--- src/rtl/apb_slave_regfile.sv ---
// APB completer with a word-addressed register file and programmable wait states.
// Optional build macro APB_SLVERR_EN adds the PSLVERR port for out-of-range accesses.
module apb_slave_regfile #(
    parameter int unsigned size        = 32,
    parameter int unsigned ad_size     = 8,
    parameter int unsigned DEPTH       = 16,
    parameter int unsigned WAIT_CYCLES = 0
) (
    input  logic               clk,
    input  logic               rst,
    input  logic               PSEL,
    input  logic               PEN,
    input  logic               PW,
    input  logic [ad_size-1:0] PADDR,
    input  logic [size-1:0]    PWDATA,
    output logic               PREADY,
`ifdef APB_SLVERR_EN
    output logic               PSLVERR,
`endif
    output logic [size-1:0]    PRDATA
);

    localparam int unsigned CW    = (WAIT_CYCLES == 0) ? 1 : $clog2(WAIT_CYCLES + 1);
    localparam int unsigned IDX_W = (DEPTH <= 1) ? 1 : $clog2(DEPTH);

    localparam logic [1:0] IDLE   = 2'b00;
    localparam logic [1:0] SETUP  = 2'b01;
    localparam logic [1:0] ACCESS = 2'b10;

    logic [1:0]         state;
    logic [1:0]         state_next;
    logic [CW-1:0]      cnt;
    logic [CW-1:0]      cnt_next;
    logic               latch;
    logic               commit;
    logic [ad_size-1:0] addr_q;
    logic [size-1:0]    wdata_q;
    logic               pw_q;
    logic               in_range;
    logic [IDX_W-1:0]   idx;
    logic [size-1:0]    regs [DEPTH];

    assign in_range = (32'(addr_q) < 32'(DEPTH));
    assign idx      = addr_q[IDX_W-1:0];

    // State and wait counter
    always_ff @(posedge clk or posedge rst) begin
        if (rst) begin
            state <= IDLE;
            cnt   <= '0;
        end else begin
            state <= state_next;
            cnt   <= cnt_next;
        end
    end

    always_comb begin
        state_next = state;
        cnt_next   = cnt;
        latch      = 1'b0;
        commit     = 1'b0;
        case (state)
            IDLE: begin
                if (PSEL && !PEN) state_next = SETUP;
            end
            SETUP: begin
                latch      = 1'b1;
                cnt_next   = CW'(WAIT_CYCLES);
                state_next = PSEL ? ACCESS : IDLE;
            end
            ACCESS: begin
                if (!PSEL || !PEN) begin
                    state_next = IDLE;
                end else if (cnt != '0) begin
                    cnt_next = cnt - CW'(1);
                end else begin
                    commit     = pw_q && in_range;
                    state_next = IDLE;
                end
            end
            default: state_next = IDLE;
        endcase
    end

    // Transfer attributes captured once in SETUP and held for the whole access
    always_ff @(posedge clk or posedge rst) begin
        if (rst) begin
            addr_q  <= '0;
            wdata_q <= '0;
            pw_q    <= 1'b0;
        end else if (latch) begin
            addr_q  <= PADDR;
            wdata_q <= PWDATA;
            pw_q    <= PW;
        end
    end

    always_ff @(posedge clk or posedge rst) begin
        if (rst) begin
            for (int i = 0; i < DEPTH; i++) regs[i] <= '0;
        end else if (commit) begin
            regs[idx] <= wdata_q;
        end
    end

    // Responses decode from registered state only, so no input-to-output path exists
    always_comb begin
        PREADY = (state == ACCESS) && (cnt == '0);
        PRDATA = '0;
        if (PREADY && !pw_q && in_range) PRDATA = regs[idx];
    end

`ifdef APB_SLVERR_EN
    assign PSLVERR = PREADY && !in_range;
`endif

endmodule

--- config.mk ---
export PLATFORM = ihp-sg13g2
export DESIGN_NAME = apb_slave_regfile
export DESIGN_NICKNAME = d
export VERILOG_FILES = /design/src/rtl/apb_slave_regfile.sv
export SDC_FILE = /design/constraint.sdc
export NUM_CORES = 1
export LEC_CHECK = 0
export ABC_CLOCK_PERIOD_IN_PS = 26500
export BUFFER_PORTS_ARGS = -buffer_cell sg13g2_buf_2
export CORE_MARGIN = 20
export CORE_UTILIZATION = 60
export CTS_CLUSTER_DIAMETER = 80
export DETAILED_ROUTE_END_ITERATION = 10
export PLACE_DENSITY_LB_ADDON = 0.12
export SLEW_MARGIN = 20
export SYNTH_ARGS = -nofsm -noshare
export SYNTH_HDL_FRONTEND = slang
export SYNTH_SLANG_ARGS = --single-unit
export TNS_END_PERCENT = 10
--- constraint.sdc ---
create_clock -name clk -period 26.5 [get_ports clk]
set_clock_uncertainty 0.05 [all_clocks]
set_input_delay 2.65 -clock clk [delete_from_list [all_inputs] [get_ports clk]]
set_output_delay 2.65 -clock clk [all_outputs]
set_load 0.02 [all_outputs]
==> results of run 1 <==
==> power by group through the flow <==
stage | logic, W | clock network [W] | registers (W)
after global routing | 0.000205 | 0.000825 | 0.00117
final | 0.000194 | 0.000795 | 0.00117
after CTS | 0.000194 | 0.000796 | 0.00117
after global placement | 0.000192 | 0 | 0.00118
after floorplan | 0.000165 | 0 | 0.00120
after detailed placement | 0.000193 | 0 | 0.00118
==> cells in the final DEF, fill, tap and decap left out <==
cell	n
dfrbpq_1	555
mux2_1	450
buf_1	286
mux4_1	128
mux2_2	103
buf_16	98
buf_2	77
nor2b_1	35
a21oi_1	32
a22oi_1	32
o21ai_1	32
nor2_2	12
nor3_2	4
nand4_1	4
nor4_1	3
inv_1	2
and2_1	2
nand2b_1	2
or4_2	1
or4_1	1
nand2_2	1
nand2b_2	1
inv_2	1
nor4_2	1
and3_1	1
nor2_1	1
==> sequential cells by signal, indices dropped and copies added (netlist names) <==
| register | flops |
|---|---|
| regs | 512 |
| state | 2 |
| pw_q | 1 |
| wdata_q | 32 |
| addr_q | 8 |
==> critical path, delay by kind of cell (launching register included) <==
kind                   cells  cell delay [ps]
buffers and inverters      3              820
and+or+nand+nor            2             1010
AOI/OAI and AO/OA          2              260
DFF                        1              200
==> worst paths after layout <==
check | cells after the start | endpoint
worst max-delay path | 7 | PRDATA[25]
worst min-delay path | 1 | state[0]
worst max register to register | 13 | regs[441]
worst min register to register | 1 | state[0]
max in group asynchronous | 9 | regs[279]
min in group asynchronous | 2 | regs[104]
==> logic make-up (layout without fill, tap and decap cells) <==
| logic type | after synthesis | after routing |
|---|---|---|
| simple gates | 69 | 69 |
| mux | 681 | 681 |
| flops | 555 | 555 |
| compound gates | 96 | 96 |
| buf+inv | 195 | 464 |
==> routing by layer <==
layer / share of wire (%) / vias to the layer above / routed length, µm
Metal1: - / 6961 / -
Metal4: 1.3 / 0 / 1050
Metal3: 45 / 126 / 36800
Metal2: 54 / 6954 / 43600
Metal5: 0 / - / 0
==> layout make-up <==
class | instances | area share (%)
multi-input cells | 846 | 32.7
repair buffers | 363 | 5.42
flip-flops and latches | 555 | 53.1
inverters | 3 | 0.0355
clock buffers | 98 | 8.69
==> through the flow <==
| step | std cells | hold WS [ps] | cell area [µm²] | utilization [%] | power [W] |
|---|---|---|---|---|---|
| finish | 1865 | 221 | 51200 | 65.9 | 0.00216 |
| global route | 1865 | 237 | 51200 | 65.9 | 0.00220 |
| CTS | 1865 | 221 | 51200 | 65.9 | 0.00216 |
| detailed placement | 1767 | 213 | 46700 | 60.2 | 0.00137 |
| global placement | 1767 | 210 | 46700 | 60.2 | 0.00137 |
| floorplan | 1596 | 194 | 47500 | - | 0.00136 |
==> results.json, run 1 <==
{
  "antenna_violations_before_repair": 0,
  "post-place-ws_ps": 21560,
  "tns_ps": 0,
  "finish.net_count": 1901,
  "postCtsSetupBuffers": 0,
  "post-synth-top-area-cell": "dfrbpq_1",
  "route.detailed.drc": 0,
  "dominant_cell_by_count_in_the_synthesized_netlist": "dfrbpq_1",
  "worst_path_fanout_max": 8,
  "hp-start": "state[0]",
  "final-seq-area_mm2": 0.0272,
  "antenna_violating_nets_post_route": 0,
  "synth_simple_gate_area_share_pct": 1.52,
  "clock_tree.root_cell": "buf_16",
  "maxCapViolations": 0,
  "dpl.hpwl_um": 57300,
  "worst-slew-pin-transition_ps": 919,
  "synthDominantCellAreaShare_pct": 57.2,
  "clk_pin_slew_ps": 20,
  "synth.lib_cells_used.distinct": 28,
  "drt_pre_antenna_iters": 4,
  "r2r_start": "addr_q[1]",
  "violations": "fanout limit",
  "cpMostUsedCell": "buf_1",
  "launching_element_of_the_worst_setup_path": "addr_q[5]",
  "post_synth_main_area_contributors": "dfrbpq_1 57%, mux2_1 17%, mux4_1 10%",
  "grt.overflow.total": 0,
  "routed-via-count": 14000,
  "synth_xor_xnor_area_share_pct": 0,
  "die_h_um": 321,
  "worstPathCellList": "or4_2, nor4_1, buf_1, buf_1, a22oi_1, o21ai_1, buf_2",
  "grt_setup_unrepaired": "no",
  "clock_tree.buffer_depth": 3,
  "synth_flop_cell": "dfrbpq_1",
  "timing.final.crit_period_ps": 5310,
  "p_per_area_mw_per_mm2": 42.1,
  "synth-warning-count": 1,
  "multi_input_area_mm2": 0.0168,
  "tritoncts_clock_tree": "built",
  "vias_per_cell": 7.53,
  "groute.layer.metal3.usage_pct": 16.7,
  "syn_area_per_cell_um2": 29.8,
  "ys_ff_latch": 555,
  "slew_viol_final": 0,
  "wire_length_of_the_first_global_routing_pass_um": 123000,
  "clock-sinks": 555,
  "metal4_usage_pct": 0.170,
  "min-delay-path-class": "reg2reg",
  "num_io_pins": 78,
  "crit_path_top_delay_cell": "nor4_1",
  "leakagePower_nw": 2070,
  "cpPeakStageDelay_ps": 740,
  "period_utilisation_layout_pct": 20.0,
  "ff2ff_setup_slack_ps": 22740,
  "post_route_cells_drive_above_1_share_pct": 16.0,
  "layout-area-overhead-vs-synth_pct": 7.67,
  "synth_fp_nets": 1641,
  "synthesis.instances": 1596,
  "hold_violations": 0,
  "dominant_combinational_cell_family_by_area_after_synthesis": "multiplexers",
  "synth_compound_gate_area_share_pct": 1.95,
  "max-vdd-ir-drop_mv": 0.811,
  "routabilityCongestion": 0.476,
  "core-area_mm2": 0.0776,
  "grt_usage_pct": 10.3,
  "ctsHtreeMaxLevel": 4,
  "criticalPathCategory": "reg2out",
  "post_cts_resized": 0,
  "achievable-frequency_mhz": 188,
  "finalWorstSetupSlack_ps": 21190,
  "clock_latency_ps": 320,
  "power.combinational.fraction_pct": 9.0,
  "setup_viol": 0,
  "crit_required_ps": 23800,
  "cts-buffers-inserted": 87,
  "fanout_violations": 1,
  "crit_end_element": "output port",
  "power_share_of_the_clock_group_pct": 36.9,
  "grt_use_metal2_pct": 25.1,
  "internal_power_w": 0.00180,
  "globalRoute.busiestLayer": "Metal2",
  "core.rowCount": 73,
  "crit_path_start_kind": "register",
  "grt_start_max_net_pins": 17,
  "initial_drc_count": 557,
  "first_global_vias": 15900,
  "tap_cells": 0,
  "power.sequential.fraction_pct": 54.1,
  "worst_slew_margin_rel_pct": 63.3,
  "status": "finished with violations",
  "netlist_area_mm2": 0.0475,
  "filler_cell_count": 3156,
  "cell_types_with_the_highest_counts_after_synthesis": "555 x dfrbpq_1, 450 x mux2_1, 128 x mux4_1, 103 x mux2_2, 84 x buf_1",
  "net-switching-power_w": 0.000353,
  "power.switching_fraction_pct": 16.4,
  "die_area_mm2": 0.103,
  "data_arrival_time_of_the_critical_path_ps": 2610,
  "floorplan.initialDensity_pct": 61.2,
  "postCtsHoldBufs": 0,
  "synth.mux.area_fraction_pct": 31.8,
  "number_of_diodes": 0,
  "die_width_um": 321,
  "port-buffer-count": 77,
  "totalWireLength_um": 81400,
  "detail_route.wl_per_cell_um": 43.6,
  "seq_area_frac_synth_pct": 57.2
}
No activity file was read; power rests on OpenSTA's default activity.
==> inputs of run 2 (changes only) <==
- ABC_CLOCK_PERIOD_IN_PS: 26500 -> 4450
- CORE_UTILIZATION: 60 -> 55
- clock period: 26.5 -> 4.45 ns (I/O delays scaled with it)
==> run 2 against run 1 <==
Net effect: the run still ends with fanout limit unresolved; sequential power grew to 5.9 times the previous value; via count is 0.66% higher; non-clock buffer count grew 11; global-route usage down 0.49 points; critical path type unchanged; critical endpoint is now PRDATA[26]; largest power group unchanged.
==> results.json, run 2 (same netlist as run 1, synthesis figures left out) <==
{
  "most_common_library_cell_in_the_layout_ignoring_fill_and_taps": "dfrbpq_1",
  "power.combinational.fraction_pct": 9.0,
  "tritoncts_clock_tree": "built",
  "routed-via-count": 14100,
  "rr_worst_depth": 7,
  "clk_pin_slew_ps": 20,
  "stdcell_area_mm2": 0.0513,
  "finish.net_count": 1912,
  "core.rowCount": 77,
  "fanout_violations": 1,
  "detail_route.wl_per_cell_um": 45.1,
  "largest_register_ff_count": 512,
  "drt_pre_antenna_iters": 5,
  "antenna_violations_before_repair": 0,
  "net-switching-power_w": 0.00211,
  "dpl.hpwl_um": 60600,
  "crit_end_element": "output port",
  "num_io_pins": 78,
  "tns_ps": 0,
  "maxCapViolations": 0,
  "number_of_diodes": 0,
  "internal_power_w": 0.0107,
  "achievable-frequency_mhz": 318,
  "min_path_cells": 2,
  "clock_tree.buffer_depth": 3,
  "post_route_cells_drive_above_1_share_pct": 16.4,
  "wire_length_of_the_first_global_routing_pass_um": 127000,
  "grt.overflow.total": 0,
  "die_area_mm2": 0.112,
  "grt_setup_unrepaired": "no",
  "top_flop_regs": "regs: 512 flops, wdata_q: 32 flops, addr_q: 8 flops",
  "die_h_um": 334,
  "power.switching_fraction_pct": 16.4,
  "criticalPathCategory": "reg2out",
  "routabilityCongestion": 0.488,
  "layout_common_cells": "555 x dfrbpq_1, 450 x mux2_1, 290 x buf_1",
  "launching_element_of_the_worst_setup_path": "addr_q[0]",
  "postCtsSetupBuffers": 0,
  "layout-area-overhead-vs-synth_pct": 7.83,
  "first_global_vias": 15900,
  "timing.final.crit_period_ps": 3140,
  "hold_violations": 0,
  "power.sequential.fraction_pct": 54.3,
  "totalWireLength_um": 84600,
  "leakagePower_nw": 2540,
  "crit_required_ps": 3950,
  "route.detailed.drc": 0,
  "violations": "fanout limit",
  "r2r_start": "addr_q[0]",
  "slew_viol_final": 0,
  "status": "finished with violations",
  "data_arrival_time_of_the_critical_path_ps": 2650,
  "grt_usage_pct": 9.81,
  "power_share_of_the_clock_group_pct": 36.7,
  "detailed_place.area_mm2": 0.0468,
  "core-area_mm2": 0.0855,
  "ctsHtreeMaxLevel": 4,
  "cts-buffers-inserted": 87,
  "period_utilisation_layout_pct": 70.6,
  "p_per_area_mw_per_mm2": 250,
  "initial_drc_count": 552,
  "registers.top_by_ff_count": "regs",
  "antenna_violating_nets_post_route": 0,
  "clock_tree.root_cell": "buf_16",
  "setup_viol": 0,
  "vias_per_cell": 7.53,
  "hp-start": "PEN",
  "worst_path_fanout_max": 8,
  "die_width_um": 334,
  "tap_cells": 0,
  "max-vdd-ir-drop_mv": 5.47,
  "worst-slew-pin-transition_ps": 722,
  "crit_path_start_kind": "register",
  "floorplan.initialDensity_pct": 55.6,
  "port-buffer-count": 77,
  "worst_slew_margin_rel_pct": 71.2,
  "grt_start_max_net_pins": 17,
  "postCtsHoldBufs": 0,
  "clock_latency_ps": 330,
  "post_cts_resized": 0,
  "clock-sinks": 555,
  "min-delay-path-class": "in2reg"
}
run 2: layout make-up:
class / instances / area [µm²]
Clock buffer: 97 / 4400
Clock inverter: 2 / 16.3
Fill cell: 3856 / 34300
Inverter: 3 / 23.6
Multi-Input combinational cell: 846 / 16800
Sequential cell: 555 / 27200
Timing Repair Buffer: 374 / 2870
run 2: critical path: stages, from the launching register on:
cell	delay, ps
dfrbpq_1	290
buf_1	270
buf_1	330
buf_1	260
buf_1	300
buf_1	250
mux4_1	270
nor2b_1	80
a21oi_1	80
o21ai_1	70
buf_2	120
run 2: routing by layer:
layer	wire, µm	global-route usage, %	share of wire, %	vias to the layer above
Metal2	44200	23.2	52	7001
Metal5	0	0	0	-
Metal4	1010	0.152	1.2	0
Metal1	-	-	-	6996
Metal3	39300	16.5	47	137
run 2: path summary, 6_finish.rpt:
kind | to | slack (ps)
max in group asynchronous | regs[281] | 2710
min in group asynchronous | regs[328] | 490
hold / removal | state[0] | 200
hold reg to reg | state[0] | 220
setup / recovery | PRDATA[26] | 1310
setup reg to reg | regs[402] | 1810
run 2: per-stage QoR:
step | total power, W | cells | util (%) | hold slack (ps) | worst slack [ps]
after floorplan | 0.00796 | 1596 | - | 194 | 1370
after global placement | 0.00815 | 1778 | 54.8 | 206 | 1670
after detailed placement | 0.00816 | 1778 | 54.8 | 209 | 1620
after CTS | 0.0128 | 1877 | 59.9 | 154 | 1220
after global routing | 0.0131 | 1877 | 59.9 | 164 | 1070
final | 0.0128 | 1877 | 59.9 | 201 | 1310
run 2: power groups by stage:
stage	clock [W]	combinational (W)	sequential, W
after floorplan	0	0.000979	0.00699
after global placement	0	0.00114	0.00701
after detailed placement	0	0.00115	0.00701
after CTS	0.00471	0.00115	0.00696
after global routing	0.00488	0.00121	0.00697
final	0.00470	0.00115	0.00696
==> inputs of run 3 (changes only) <==
- ABC_CLOCK_PERIOD_IN_PS: 4450 -> 3100
- CORE_UTILIZATION: 55 -> 60
- clock period: 4.45 -> 3.1 ns (I/O delays scaled with it)
==> run 3 against run 2 <==
Net effect: the run still ends with fanout limit unresolved; first-iteration DRC count rose by 9.8%; non-clock buffer count up 23; power increased by 44%; sequential share of layout area down 0.30 points; sequential power rose by 43%; die area shrank 7.4%; final cell count is 1.2% higher; wire length down 1.9%; cell area up 0.56%; critical endpoint is now PRDATA[15]; largest cell class unchanged; largest power group unchanged.
==> results.json, run 3 (same netlist as run 1, synthesis figures left out) <==
{
  "status": "finished with violations",
  "violations": "fanout limit",
  "slew_viol_final": 0,
  "grt.overflow.total": 0,
  "drt_pre_antenna_iters": 4,
  "tns_ps": 0,
  "period_utilisation_layout_pct": 84.5,
  "layout_common_cells": "555 x dfrbpq_1, 450 x mux2_1, 291 x buf_1",
  "floorplan.initialDensity_pct": 61.2,
  "leakagePower_nw": 2060,
  "fanout_violations": 1,
  "crit_end_element": "output port",
  "filler_cell_count": 3150,
  "first_global_vias": 15900,
  "totalWireLength_um": 83000,
  "antenna_violating_nets_post_route": 0,
  "net-switching-power_w": 0.00301,
  "finalWorstSetupSlack_ps": 480,
  "power.sequential.fraction_pct": 54.2,
  "die_width_um": 321,
  "cts-buffers-inserted": 87,
  "core-area_mm2": 0.0776,
  "power_share_of_the_clock_group_pct": 36.7,
  "number_of_diodes": 0,
  "detail_route.wl_per_cell_um": 43.7,
  "p_per_area_mw_per_mm2": 357,
  "dpl.hpwl_um": 59400,
  "layout-area-overhead-vs-synth_pct": 8.43,
  "timing.final.crit_period_ps": 2620,
  "grt_start_max_net_pins": 17,
  "routabilityCongestion": 0.470,
  "post_route_cells_drive_above_1_share_pct": 17.3,
  "final-seq-area_mm2": 0.0272,
  "wire_length_of_the_first_global_routing_pass_um": 125000,
  "ff2ff_setup_slack_ps": 820,
  "port-buffer-count": 77,
  "cpPeakStageDelay_ps": 330,
  "tap_cells": 0,
  "crit_path_start_kind": "register",
  "max-vdd-ir-drop_mv": 3.96,
  "worst_path_fanout_max": 8,
  "post_cts_resized": 0,
  "most_common_library_cell_in_the_layout_ignoring_fill_and_taps": "dfrbpq_1",
  "hold_violations": 0,
  "clock_tree.buffer_depth": 3,
  "postCtsSetupBuffers": 0,
  "num_io_pins": 78,
  "initial_drc_count": 606,
  "achievable-frequency_mhz": 382,
  "grt_setup_unrepaired": "no",
  "clk_pin_slew_ps": 20,
  "route.detailed.drc": 0,
  "power.combinational.fraction_pct": 9.1,
  "registers.top_by_ff_count": "regs",
  "worst_slew_margin_rel_pct": 78.5,
  "die_area_mm2": 0.103,
  "data_arrival_time_of_the_critical_path_ps": 2260,
  "finish.net_count": 1935,
  "vias_per_cell": 7.48,
  "crit_path_top_delay_cell": "mux4_1",
  "die_h_um": 321,
  "clock-sinks": 555,
  "tritoncts_clock_tree": "built",
  "routed-via-count": 14200,
  "internal_power_w": 0.0154,
  "ctsHtreeMaxLevel": 4,
  "grt_usage_pct": 10.5,
  "antenna_violations_before_repair": 0,
  "power.switching_fraction_pct": 16.3,
  "criticalPathCategory": "reg2out",
  "core.rowCount": 73,
  "postCtsHoldBufs": 0,
  "min-delay-path-class": "in2reg",
  "post-place-ws_ps": 818,
  "worst-slew-pin-transition_ps": 540,
  "clock_latency_ps": 320,
  "largest_register_ff_count": 512,
  "clock_tree.root_cell": "buf_16",
  "multi_input_area_mm2": 0.0168,
  "maxCapViolations": 0,
  "crit_required_ps": 2740,
  "top_flop_regs": "regs: 512 flops, wdata_q: 32 flops, addr_q: 8 flops",
  "cpMostUsedCell": "buf_1",
  "worstPathCellList": "buf_1, buf_1, buf_1, mux4_1, nor2b_1, a21oi_1, o21ai_1, buf_2",
  "setup_viol": 0
}
[run 3: cell types whose count changed in the layout (fill, tap and decap cells not counted)]
cell    before  now
buf_2       83   99
buf_4        1    5
buf_8        0    2
buf_1      290  291
buf_16      97   98
inv_1        2    1
inv_4        2    1
[run 3: metal layers]
metal / vias up / wire length, µm / track usage, %
Metal1: 7048 / - / -
Metal2: 7001 / 44300 / 25.8
Metal3: 160 / 37300 / 16.9
Metal4: 0 / 1360 / 0.116
Metal5: - / 0 / 0
[run 3: cell type report]
type                            count  share of cell area, %
Multi-Input combinational cell    846                   32.5
Timing Repair Buffer              397                   6.07
Inverter                            3                 0.0458
Sequential cell                   555                   52.8
Clock buffer                       98                   8.63
[run 3: through the flow]
step	hold WS, ps	total power, W	cell area [µm²]	util, %	cells
CTS	14.8	0.0184	51500	66.4	1899
global placement	211	0.0117	47100	60.7	1801
finish	63.3	0.0184	51500	66.4	1899
global route	5.64	0.0188	51500	66.4	1899
floorplan	194	0.0114	47500	-	1596
detailed placement	215	0.0117	47100	60.7	1801
[run 3: path summary, 6_finish.rpt]
kind / start / end / depth (start not counted)
worst max-delay path: addr_q[0] / PRDATA[15] / 8
worst min-delay path: PEN / state[0] / 2
worst max register to register: addr_q[0] / regs[267] / 6
worst min register to register: state[0] / state[0] / 1
max in group asynchronous: rst / regs[30] / 7
min in group asynchronous: rst / regs[40] / 2
[run 3: power groups by stage]
stage / sequential (W) / clock [W] / combinational [W]
2_1_floorplan: 0.0100 / 0 / 0.00140
3_3_place_gp: 0.0101 / 0 / 0.00167
3_5_place_dp: 0.0101 / 0 / 0.00168
4_1_cts: 0.00998 / 0.00678 / 0.00168
5_1_grt: 0.00999 / 0.00703 / 0.00177
6_report: 0.00998 / 0.00676 / 0.00168
[run 3: worst max-delay path, delay by kind of cell, from the launching register on]
| family | cells | cell delay [ps] |
|---|---|---|
| AO/OA/AOI/OAI | 2 | 220 |
| multiplexers | 1 | 330 |
| AND/OR/NAND/NOR | 1 | 90 |
| flip-flops | 1 | 300 |
| buffers and inverters | 4 | 1000 |
